## config.mk

```make
export PLATFORM = asap7
export DESIGN_NAME = gcd_stein
export DESIGN_NICKNAME = d
export VERILOG_FILES = /design/src/rtl/gcd_stein.sv
export SDC_FILE = /design/constraint.sdc
export NUM_CORES = 1
export LEC_CHECK = 0
export BUFFER_PORTS_ARGS = -buffer_cell BUFx2_ASAP7_75t_R
export CORE_AREA = 1 1 21.8 11.7
export CORNER = TC
export CTS_BUF_LIST = BUFx16f_ASAP7_75t_R
export DETAILED_ROUTE_END_ITERATION = 6
export DIE_AREA = 0 0 22.8 12.7
export GPL_ROUTABILITY_DRIVEN = 1
export PLACE_DENSITY_LB_ADDON = 0.3
export SETUP_SLACK_MARGIN = 5.0
export SLEW_MARGIN = 20
export SYNTH_ARGS = -nofsm -noshare
export SYNTH_HDL_FRONTEND = slang
export SYNTH_SLANG_ARGS = --single-unit
```

## constraint.sdc

```tcl
# times in ps, capacitances in fF
create_clock -name clk -period 700 [get_ports clk]
set_clock_uncertainty 20 [all_clocks]
set_input_delay 140 -clock clk [delete_from_list [all_inputs] [get_ports clk]]
set_output_delay 140 -clock clk [all_outputs]
set_load 0.5 [all_outputs]
```

## src/rtl/gcd_stein.sv

```systemverilog
// Binary (Stein) GCD engine with tagged request/response handshakes.
// Latency: 1 cycle for a zero operand, else 1 + up to 2*XLEN+1 CALC cycles.
// Backpressure: req_rdy only in IDLE; the response is held in DONE until resp_rdy.
module gcd_stein #(
    parameter int XLEN = 16,
    parameter int TAGW = 4,
    parameter int CNTW = 8
) (
    input  logic              clk,
    input  logic              reset,
    input  logic [2*XLEN-1:0] req_msg,
    input  logic [TAGW-1:0]   req_tag,
    input  logic              req_val,
    output logic              req_rdy,
    output logic [XLEN-1:0]   resp_msg,
    output logic [TAGW-1:0]   resp_tag,
    output logic [CNTW-1:0]   resp_cycles,
    output logic              resp_val,
    input  logic              resp_rdy
);

    localparam int SW = $clog2(XLEN) + 1;

    localparam logic [1:0] IDLE = 2'd0;
    localparam logic [1:0] CALC = 2'd1;
    localparam logic [1:0] DONE = 2'd2;

    logic [1:0]      state;
    logic [XLEN-1:0] a_r;
    logic [XLEN-1:0] b_r;
    logic [SW-1:0]   shift_r;
    logic [CNTW-1:0] cyc_r;
    logic [TAGW-1:0] tag_r;
    logic [XLEN-1:0] res_r;

    logic [XLEN-1:0] req_a;
    logic [XLEN-1:0] req_b;

    assign req_a = req_msg[2*XLEN-1:XLEN];
    assign req_b = req_msg[XLEN-1:0];

    assign req_rdy     = (state == IDLE);
    assign resp_val    = (state == DONE);
    assign resp_msg    = res_r;
    assign resp_tag    = tag_r;
    assign resp_cycles = cyc_r;

    always_ff @(posedge clk) begin
        if (reset) begin
            state   <= IDLE;
            a_r     <= '0;
            b_r     <= '0;
            shift_r <= '0;
            cyc_r   <= '0;
            tag_r   <= '0;
            res_r   <= '0;
        end else begin
            case (state)
                IDLE: begin
                    if (req_val) begin
                        a_r     <= req_a;
                        b_r     <= req_b;
                        tag_r   <= req_tag;
                        shift_r <= '0;
                        cyc_r   <= '0;
                        if ((req_a == '0) || (req_b == '0)) begin
                            res_r <= req_a | req_b;
                            state <= DONE;
                        end else begin
                            state <= CALC;
                        end
                    end
                end
                CALC: begin
                    if (cyc_r != {CNTW{1'b1}})
                        cyc_r <= cyc_r + CNTW'(1);
                    // Common factor of two is restored at the end; gcd <= min(a,b) so no overflow.
                    if (a_r == b_r) begin
                        res_r <= a_r << shift_r;
                        state <= DONE;
                    end else if (!a_r[0] && !b_r[0]) begin
                        a_r     <= a_r >> 1;
                        b_r     <= b_r >> 1;
                        shift_r <= shift_r + SW'(1);
                    end else if (!a_r[0]) begin
                        a_r <= a_r >> 1;
                    end else if (!b_r[0]) begin
                        b_r <= b_r >> 1;
                    end else if (a_r > b_r) begin
                        a_r <= (a_r - b_r) >> 1;
                    end else begin
                        b_r <= (b_r - a_r) >> 1;
                    end
                end
                DONE: begin
                    if (resp_rdy)
                        state <= IDLE;
                end
                default: state <= IDLE;
            endcase
        end
    end

endmodule

```

==> results of run 1 <==
## sequential cells by signal, indices dropped and copies added (netlist names)
name         flops
a_r             16
b_r             16
resp_cycles      8
resp_msg        16
resp_tag         4
shift_r          5
state            2
## critical path: cells and delay by family (launching register included)
family | cells | cell delay (ps)
compound gates | 5 | 196
fa+ha+maj | 2 | 66
buf+inv | 4 | 105
flops | 1 | 47
simple gates | 3 | 87
## final cells by class
type                       count  area, um2  area share
clock buffer                  12      3.849     0.03766
clock inverter                 4     0.2770    0.002710
inverter                      74      3.251     0.03181
multi-input combinational    610      67.39      0.6593
sequential                    67      19.54      0.1911
tap                           78      2.274     0.02225
timing repair buffer          76      5.642     0.05520
## synthesized netlist by cell type (all sizes together)
library cell,number,area share
OR5,4,0.0049
AOI221,2,0.0043
OA21,57,0.061
AOI211,2,0.0037
NOR3,3,0.0050
AO221,32,0.050
OR4,16,0.017
AND2,55,0.051
MAJ,10,0.014
AO21,65,0.060
OAI22,3,0.0046
OAI21,18,0.022
XNOR2,39,0.065
AO32,22,0.027
AND5,2,0.0024
XOR2,17,0.028
AO22,4,0.0055
OA211,63,0.077
INV,74,0.034
AO222,1,0.0018
OA222,1,0.0018
OR3,18,0.016
AND4,15,0.016
NOR2,27,0.025
AOI22,1,0.0015
OR2,17,0.016
FA,2,0.0043
NAND2,62,0.057
AOI21,11,0.013
AO211,2,0.0049
DFFHQN,67,0.20
BUF,65,0.058
AND3,33,0.031
AO31,4,0.0098
OA31,2,0.0046
## stage by stage
stage	area, um2	util
after floorplan	95.70	-
after global placement	98.09	0.4493
after detailed placement	98.09	0.4493
after CTS	102.2	0.4681
after global routing	102.2	0.4681
final	102.2	0.4681
## how the worst min path moves through the flow
stage | endpoint | slack, ps | cells past startpoint
5_1_grt | resp_msg[10]$_SDFFE_PP0P_ | 49 | 2
3_3_place_gp | resp_msg[10]$_SDFFE_PP0P_ | 46 | 2
4_1_cts | resp_msg[10]$_SDFFE_PP0P_ | 47 | 2
3_5_place_dp | resp_msg[10]$_SDFFE_PP0P_ | 45 | 2
6_report | resp_msg[10]$_SDFFE_PP0P_ | 46 | 2
2_1_floorplan | resp_msg[10]$_SDFFE_PP0P_ | 44 | 2
## cells by family (layout without fill, tap and decap cells)
family / after synthesis / in the layout / synth area share
AOI/OAI and AO/OA: 290 / 290 / 0.3512
xor gates and xnor gates: 56 / 56 / 0.09385
adders and majority gates: 12 / 12 / 0.01798
buffers and inverters: 139 / 166 / 0.09171
DFF: 67 / 67 / 0.2041
and+or+nand+nor: 252 / 252 / 0.2412
## metal layers
metal	GRT usage	wire (um)
M4	0.07323	569
M3	0.1565	963
M2	0.3076	1154
M6	0	2
M7	0	0
M5	0.01527	41
==> results.json, run 1 <==
{
  "run_status": "finished, final reports clean",
  "post_cts.repair.setup_buffers": 0,
  "firstDrtPassIters": 4,
  "ctsRootBufferMaster": "BUFx16f_ASAP7_75t_R",
  "hpwlAfterDp_mm": 2.160,
  "cts_max_level": 3,
  "die_x_um": 22.80,
  "core_area_um2": 218.4,
  "cts.reportedPaths.clkPinSlew_ps": 11,
  "ys_seq_area_frac": 0.2041,
  "final_cell_mix": "INVx1_ASAP7_75t_R (73), BUFx2_ASAP7_75t_R (69), DFFHQNx1_ASAP7_75t_R (67), AO21x1_ASAP7_75t_R (64), OA211x2_ASAP7_75t_R (63)",
  "fin_cells": 921,
  "layout_setup_ws_ps": 154.4,
  "slew_headroom": 0.2446,
  "via_to_cell_ratio": 9.062,
  "worst_ep_required_time_ps": 715,
  "die_area_um2": 289.6,
  "cts.sinks": 67,
  "syn_to_final_growth_pct": 6.810,
  "totalNegativeSetupSlack_ps": 0,
  "maxCapViolations": 0,
  "wire_length_of_the_first_global_routing_pass_mm": 4.008,
  "endpoint_kind": "flip-flop",
  "actual_slew_at_the_worst_max_slew_pin_ps": 241.7,
  "drt-initial-drc-count": 243,
  "synth.ff_latch_count": 67,
  "cp-startpoint": "b_r[0]$_SDFFE_PP0P_",
  "crit_arrival_ps": 561,
  "layout-drive-gt1-share": 0.4377,
  "top_level_port_count": 70,
  "report.final.slew_viol_count": 0,
  "worstSetupEndpoint": "a_r[14]$_SDFFE_PP0P_",
  "finalSetupViolations": 0,
  "antenna-diode-count": 0,
  "grt_overflow": 0,
  "maxClockFrequency_mhz": 1833,
  "fillCellCount": 1113,
  "timing.final.crit_period_ps": 545.6,
  "cells_after_synthesis": 816,
  "r2r.worst_path.cells": 14,
  "timing.critical_path.cells": "BUFx3, INVx1, BUFx3, NAND2x1, INVx1, FAx1, MAJx2, OA211x2, OA31x2, OA31x2, OAI21x1, OR2x2, AO21x1, AND3x1",
  "cts_hold_repair.buffers": 0,
  "dp_slack_ps": 168.2,
  "ys_warn_count": 1,
  "worstReg2RegStart": "b_r[0]$_SDFFE_PP0P_",
  "finish.net_count": 880,
  "cts_buffers": 9,
  "rows": 39,
  "hp-start": "resp_msg[10]$_SDFFE_PP0P_",
  "report.final.hold_viol_count": 0,
  "timing.final.crit_share": 0.7794,
  "most_common_cell_after_layout_fill_and_taps_aside": "INVx1_ASAP7_75t_R",
  "drc": 0,
  "number_of_buffers_inserted_by_port_buffering": 69,
  "overall_fraction_of_global_route_tracks_in_use": 0.1113,
  "die_h_um": 12.70,
  "worst_skew_pair_latency_ps": 51,
  "reg2reg_to": "a_r[14]$_SDFFE_PP0P_",
  "r2r_slack_ps": 154,
  "postCtsResizedCells": 0,
  "initial_core_util": 0.4383,
  "critical_path_peak_fanout": 15,
  "mappedNetlistNets": 858,
  "rsz_0062_raised_after_global_routing": "false",
  "synth_cell_types": 43,
  "critical_path.slowest_cell": "OAI21x1_ASAP7_75t_R",
  "clock_tree_buffer_depth": 2,
  "critPathLaunchType": "flip-flop",
  "gp_routability_congestion": 0.6170,
  "grt_max_degree": 71,
  "numPlacedInstances": 905,
  "route.detailed.wl_per_inst_um": 2.964,
  "syn_avg_cell_area_um2": 0.1173,
  "first_global_vias": 6884,
  "cp_slowest_stage_delay_ps": 66,
  "tritoncts_clock_tree": "done",
  "finalWirelength_mm": 2.730,
  "timing.hold.worst.class": "flip-flop to flip-flop",
  "crit_type": "flip-flop to flip-flop",
  "route.vias.total": 8346,
  "final_antenna_net_count": 0,
  "hold_slack_ps": 46.21,
  "netlist_area_um2": 95.70
}
Power of run 1 is not shown: default switching activity piles up to over one toggle a cycle in this logic, so the estimate is an artifact.
==> run 2: changes to the inputs <==
ABC_AREA = 1   (was default)
CORE_AREA = 1 1 23.1 12.3   (was 1 1 21.8 11.7)
DIE_AREA = 0 0 24.1 13.3   (was 0 0 22.8 12.7)
clock period = 487 ps   (was 700 ps; I/O delays follow)
==> results.json, run 2 <==
{
  "actual_slew_at_the_worst_max_slew_pin_ps": 153.5,
  "cells_after_synthesis": 999,
  "postCtsResizedCells": 0,
  "fillCellCount": 1322,
  "route.vias.total": 8793,
  "timing.final.crit_period_ps": 456.1,
  "crit_arrival_ps": 471,
  "netlist_top_cells_count": "INVx1_ASAP7_75t_R (139), OAI21x1_ASAP7_75t_R (122), NOR2x1_ASAP7_75t_R (118)",
  "run_status": "finished, final reports clean",
  "wire_length_of_the_first_global_routing_pass_mm": 4.312,
  "ctsRootBufferMaster": "BUFx16f_ASAP7_75t_R",
  "cts_buffers": 9,
  "synthTopCellsByArea": "DFFHQNx1_ASAP7_75t_R (18%), OAI21x1_ASAP7_75t_R (13%), AOI21x1_ASAP7_75t_R (11%)",
  "report.final.slew_viol_count": 0,
  "overall_fraction_of_global_route_tracks_in_use": 0.1092,
  "finalWirelength_mm": 2.907,
  "endpoint_kind": "flip-flop",
  "layout-drive-gt1-share": 0.2653,
  "ys_warn_count": 1,
  "die_h_um": 13.30,
  "netlist_area_um2": 108.2,
  "critPathLaunchType": "flip-flop",
  "timing.final.crit_share": 0.9365,
  "drt-initial-drc-count": 158,
  "tritoncts_clock_tree": "done",
  "crit_type": "flip-flop to flip-flop",
  "via_to_cell_ratio": 7.706,
  "syn_avg_cell_area_um2": 0.1083,
  "postSynth.asyncResetShare": 0,
  "worst_skew_pair_latency_ps": 50,
  "die_area_um2": 320.5,
  "grt_overflow": 0,
  "post_cts.repair.setup_buffers": 0,
  "synth.ff_latch_count": 67,
  "report.final.hold_viol_count": 0,
  "cts_max_level": 3,
  "syn_to_final_growth_pct": 8.987,
  "die_x_um": 24.10,
  "initial_core_util": 0.4437,
  "totalNegativeSetupSlack_ps": 0,
  "antenna-diode-count": 0,
  "rsz_0062_raised_after_global_routing": "false",
  "gp_routability_congestion": 0.6148,
  "ys_seq_area_frac": 0.1805,
  "final_antenna_net_count": 0,
  "maxClockFrequency_mhz": 2193,
  "firstDrtPassIters": 4,
  "drc": 0,
  "rows": 41,
  "finish.net_count": 1097,
  "grt_max_degree": 33,
  "synth-main-ff-cell": "DFFHQNx1_ASAP7_75t_R",
  "top_level_port_count": 70,
  "yosysTopAreaCell": "DFFHQNx1_ASAP7_75t_R",
  "worst_ep_required_time_ps": 502,
  "synthDominantCellAreaShare": 0.1805,
  "mappedNetlistNets": 1041,
  "cts.reportedPaths.clkPinSlew_ps": 11,
  "first_global_vias": 7547,
  "post-synth-top-count-cell": "INVx1_ASAP7_75t_R",
  "synth_cell_types": 32,
  "finalSetupViolations": 0,
  "hpwlAfterDp_mm": 2.408,
  "slew_headroom": 0.5204,
  "timing.hold.worst.class": "flip-flop to flip-flop",
  "maxCapViolations": 0,
  "cts.sinks": 67,
  "route.detailed.wl_per_inst_um": 2.548,
  "final_cell_mix": "INVx1_ASAP7_75t_R (138), OAI21x1_ASAP7_75t_R (122), NOR2x1_ASAP7_75t_R (118), NAND2x1_ASAP7_75t_R (102), AOI21x1_ASAP7_75t_R (100)",
  "most_common_cell_after_layout_fill_and_taps_aside": "INVx1_ASAP7_75t_R",
  "number_of_buffers_inserted_by_port_buffering": 69,
  "cts_hold_repair.buffers": 0,
  "clock_tree_buffer_depth": 2,
  "critical_path_peak_fanout": 29,
  "core_area_um2": 243.9
}
run 2: cell types whose count changed in the layout (fill, tap and decap cells not counted), sizes merged, moves of 19 or more:
| cell | delta |
|---|---|
| OAI21 | +104 |
| AO32 | -22 |
| OA211 | -61 |
| NOR2 | +95 |
| NAND2 | +47 |
| BUF | +19 |
| INV | +70 |
| XNOR2 | -26 |
| AO221 | -30 |
| AOI21 | +89 |
run 2: stage by stage:
step | setup slack [ps] | instances | hold slack (ps) | instance area (um2) | utilization
after floorplan | 101.6 | 999 | 37.14 | 108.2 | -
after global placement | 57.78 | 1126 | 39.57 | 113.8 | 0.4668
after detailed placement | 50.87 | 1126 | 39.13 | 113.8 | 0.4668
after CTS | 47.92 | 1141 | 40.69 | 117.9 | 0.4836
after global routing | 19.32 | 1141 | 41.77 | 117.9 | 0.4836
final | 30.93 | 1141 | 41.28 | 117.9 | 0.4836
run 2: logic make-up after synthesis:
group	share of synthesized area
AND/OR/NAND/NOR	0.2874
buffers and inverters	0.1006
AO/OA/AOI/OAI	0.3580
adder cells (fa/ha/maj)	0.003773
flip-flops	0.1805
XOR/XNOR	0.06966
run 2: path summary, 6_finish.rpt:
kind	startpoint	to	slack, ps	depth (start not counted)
max	a_r[3]$_SDFFE_PP0P_	b_r[13]$_SDFFE_PP0P_	31	11
min	resp_cycles[6]$_SDFFE_PP0P_	resp_cycles[6]$_SDFFE_PP0P_	41	1
max reg2reg	a_r[3]$_SDFFE_PP0P_	b_r[13]$_SDFFE_PP0P_	31	11
min reg2reg	resp_cycles[6]$_SDFFE_PP0P_	resp_cycles[6]$_SDFFE_PP0P_	41	1
run 2: final cells by class:
type	instances	area, um2	share of cell area
clock buffers	12	3.849	0.03264
clock inverters	3	0.2479	0.002102
inverters	145	6.474	0.05489
multi-input cells	737	77.78	0.6595
flip-flops and latches	67	19.54	0.1657
well taps	82	2.391	0.02027
repair buffers	95	7.655	0.06490
run 2: metal layers:
metal  vias to the layer above  track usage  routed length [um]
M3                         630       0.1594                1055
M7                           -            0                   0
M2                        4746       0.3048                1307
M1                        3335            -                   -
M5                           0      0.01785                  59
M4                          82      0.06025                 485
M6                           0            0                   0
run 2: worst max-delay path, stage by stage (launching register included):
cell and delay, ps:
DFFHQNx1_ASAP7_75t_R 76, INVx1_ASAP7_75t_R 47, NOR2x1_ASAP7_75t_R 28, OAI21x1_ASAP7_75t_R 20, AOI21x1_ASAP7_75t_R 21, OAI21x1_ASAP7_75t_R 39
NAND2x1_ASAP7_75t_R 18, AOI21x1_ASAP7_75t_R 40, AOI21x1_ASAP7_75t_R 24, BUFx6f_ASAP7_75t_R 33, AND2x2_ASAP7_75t_R 38, AOI21x1_ASAP7_75t_R 12
Power of run 2 is left out for the same reason.
==> run 3: changes to the inputs <==
CORE_AREA = 1.5 1.5 23.6 12.8   (was 1 1 23.1 12.3)
DIE_AREA = 0 0 25.1 14.3   (was 0 0 24.1 13.3)
==> results.json, run 3 (synthesis results as in run 2) <==
{
  "run_status": "finished, final reports clean",
  "post_cts.repair.setup_buffers": 0,
  "route.detailed.wl_per_inst_um": 2.548,
  "maxCapViolations": 0,
  "drc": 0,
  "fin_cells": 1139,
  "report.final.hold_viol_count": 0,
  "final_cell_mix": "INVx1_ASAP7_75t_R (138), OAI21x1_ASAP7_75t_R (122), NOR2x1_ASAP7_75t_R (118), NAND2x1_ASAP7_75t_R (102), AOI21x1_ASAP7_75t_R (100)",
  "grt_overflow": 0,
  "tritoncts_clock_tree": "done",
  "cp_slowest_stage_delay_ps": 73,
  "endpoint_kind": "flip-flop",
  "top_level_port_count": 70,
  "cts.sinks": 67,
  "numPlacedInstances": 1123,
  "seqCellArea_um2": 19.54,
  "m3RoutedLength_mm": 1.063,
  "crit_type": "flip-flop to flip-flop",
  "timing.hold.worst.class": "flip-flop to flip-flop",
  "syn_to_final_growth_pct": 8.609,
  "maxClockFrequency_mhz": 2242,
  "antenna-diode-count": 0,
  "timing.final.crit_period_ps": 446.0,
  "timing.final.crit_share": 0.9157,
  "via_to_cell_ratio": 7.778,
  "number_of_buffers_inserted_by_port_buffering": 69,
  "critical_path_peak_fanout": 21,
  "gp_routability_congestion": 0.6088,
  "drt-initial-drc-count": 154,
  "cts_max_level": 3,
  "initial_core_util": 0.4426,
  "wire_length_of_the_first_global_routing_pass_mm": 4.306,
  "finalWirelength_mm": 2.902,
  "slew_headroom": 0.4977,
  "multi_input_comb_area_um2": 77.78,
  "die_x_um": 25.10,
  "actual_slew_at_the_worst_max_slew_pin_ps": 160.7,
  "postPlaceCellArea_um2": 113.8,
  "core_area_um2": 244.5,
  "finish.net_count": 1094,
  "layout_setup_ws_ps": 41.03,
  "rows": 41,
  "fillCellCount": 1352,
  "worst_ep_required_time_ps": 501,
  "layout-drive-gt1-share": 0.2640,
  "most_common_cell_after_layout_fill_and_taps_aside": "INVx1_ASAP7_75t_R",
  "wl_m2_mm": 1.278,
  "timing.critical_path.mode_cell": "AOI21x1_ASAP7_75t_R",
  "critical_path.slowest_cell": "DFFHQNx1_ASAP7_75t_R",
  "die_h_um": 14.30,
  "die_area_um2": 358.9,
  "crit_arrival_ps": 460,
  "overall_fraction_of_global_route_tracks_in_use": 0.09556,
  "report.final.slew_viol_count": 0,
  "cts_buffers": 9,
  "dp_slack_ps": 54.36,
  "totalNegativeSetupSlack_ps": 0,
  "ctsRootBufferMaster": "BUFx16f_ASAP7_75t_R",
  "hpwlAfterDp_mm": 2.395,
  "first_global_vias": 7582,
  "firstDrtPassIters": 3,
  "clock_tree_buffer_depth": 2,
  "finalSetupViolations": 0,
  "timing.critical_path.cells": "INVx1, NAND2x1, AOI21x1, INVx1, OAI21x1, AOI21x1, OAI21x1, NAND3x1, AOI21x1, BUFx6f, AND2x2, AOI21x1",
  "worst_skew_pair_latency_ps": 52,
  "cts.reportedPaths.clkPinSlew_ps": 11,
  "detailroute.wirelength.m4_um": 495,
  "finalInstanceArea_um2": 117.5,
  "postCtsResizedCells": 0,
  "grt_max_degree": 52,
  "critPathLaunchType": "flip-flop",
  "final_antenna_net_count": 0,
  "cts_hold_repair.buffers": 0,
  "route.vias.total": 8859,
  "rsz_0062_raised_after_global_routing": "false"
}
## run 3: cell types whose count changed in the layout (fill, tap and decap cells not counted), sizes merged
cell,delta
BUF,-5
INV,+3
## run 3: critical path, delay by kind of cell (launching register included)
family | cells | cell delay (ps)
AOI/OAI and AO/OA | 6 | 137
buffers and inverters | 3 | 97
and+or+nand+nor | 3 | 89
DFF | 1 | 73
## run 3: final timing paths
path | start | to | slack [ps] | cells past startpoint
max | a_r[10]$_SDFFE_PP0P_ | a_r[12]$_SDFFE_PP0P_ | 41 | 12
max reg2reg | a_r[10]$_SDFFE_PP0P_ | a_r[12]$_SDFFE_PP0P_ | 41 | 12
min reg2reg | resp_cycles[6]$_SDFFE_PP0P_ | resp_cycles[6]$_SDFFE_PP0P_ | 42 | 1
min | resp_cycles[6]$_SDFFE_PP0P_ | resp_cycles[6]$_SDFFE_PP0P_ | 42 | 1
## run 3: final cells by class
type	count	share of cell area
tap	82	0.02034
sequential	67	0.1662
inverter	145	0.05508
multi-input combinational	737	0.6618
clock inverter	6	0.004838
timing repair buffer	92	0.06438
clock buffer	10	0.02729
## run 3: stage by stage
| stage | hold slack (ps) | util |
|---|---|---|
| 2_1_floorplan | 37.14 | - |
| 3_3_place_gp | 39.64 | 0.4653 |
| 3_5_place_dp | 40.93 | 0.4653 |
| 4_1_cts | 41.19 | 0.4807 |
| 5_1_grt | 44.13 | 0.4807 |
| 6_report | 41.81 | 0.4807 |
## run 3: layer usage
metal	share of wire	vias up	GRT usage
M1	-	3330	-
M2	0.44	4783	0.2645
M3	0.37	679	0.1394
M4	0.17	67	0.05029
M5	0.023	0	0.01801
M6	0	0	0
M7	0	-	0
Power of run 3 is left out for the same reason.
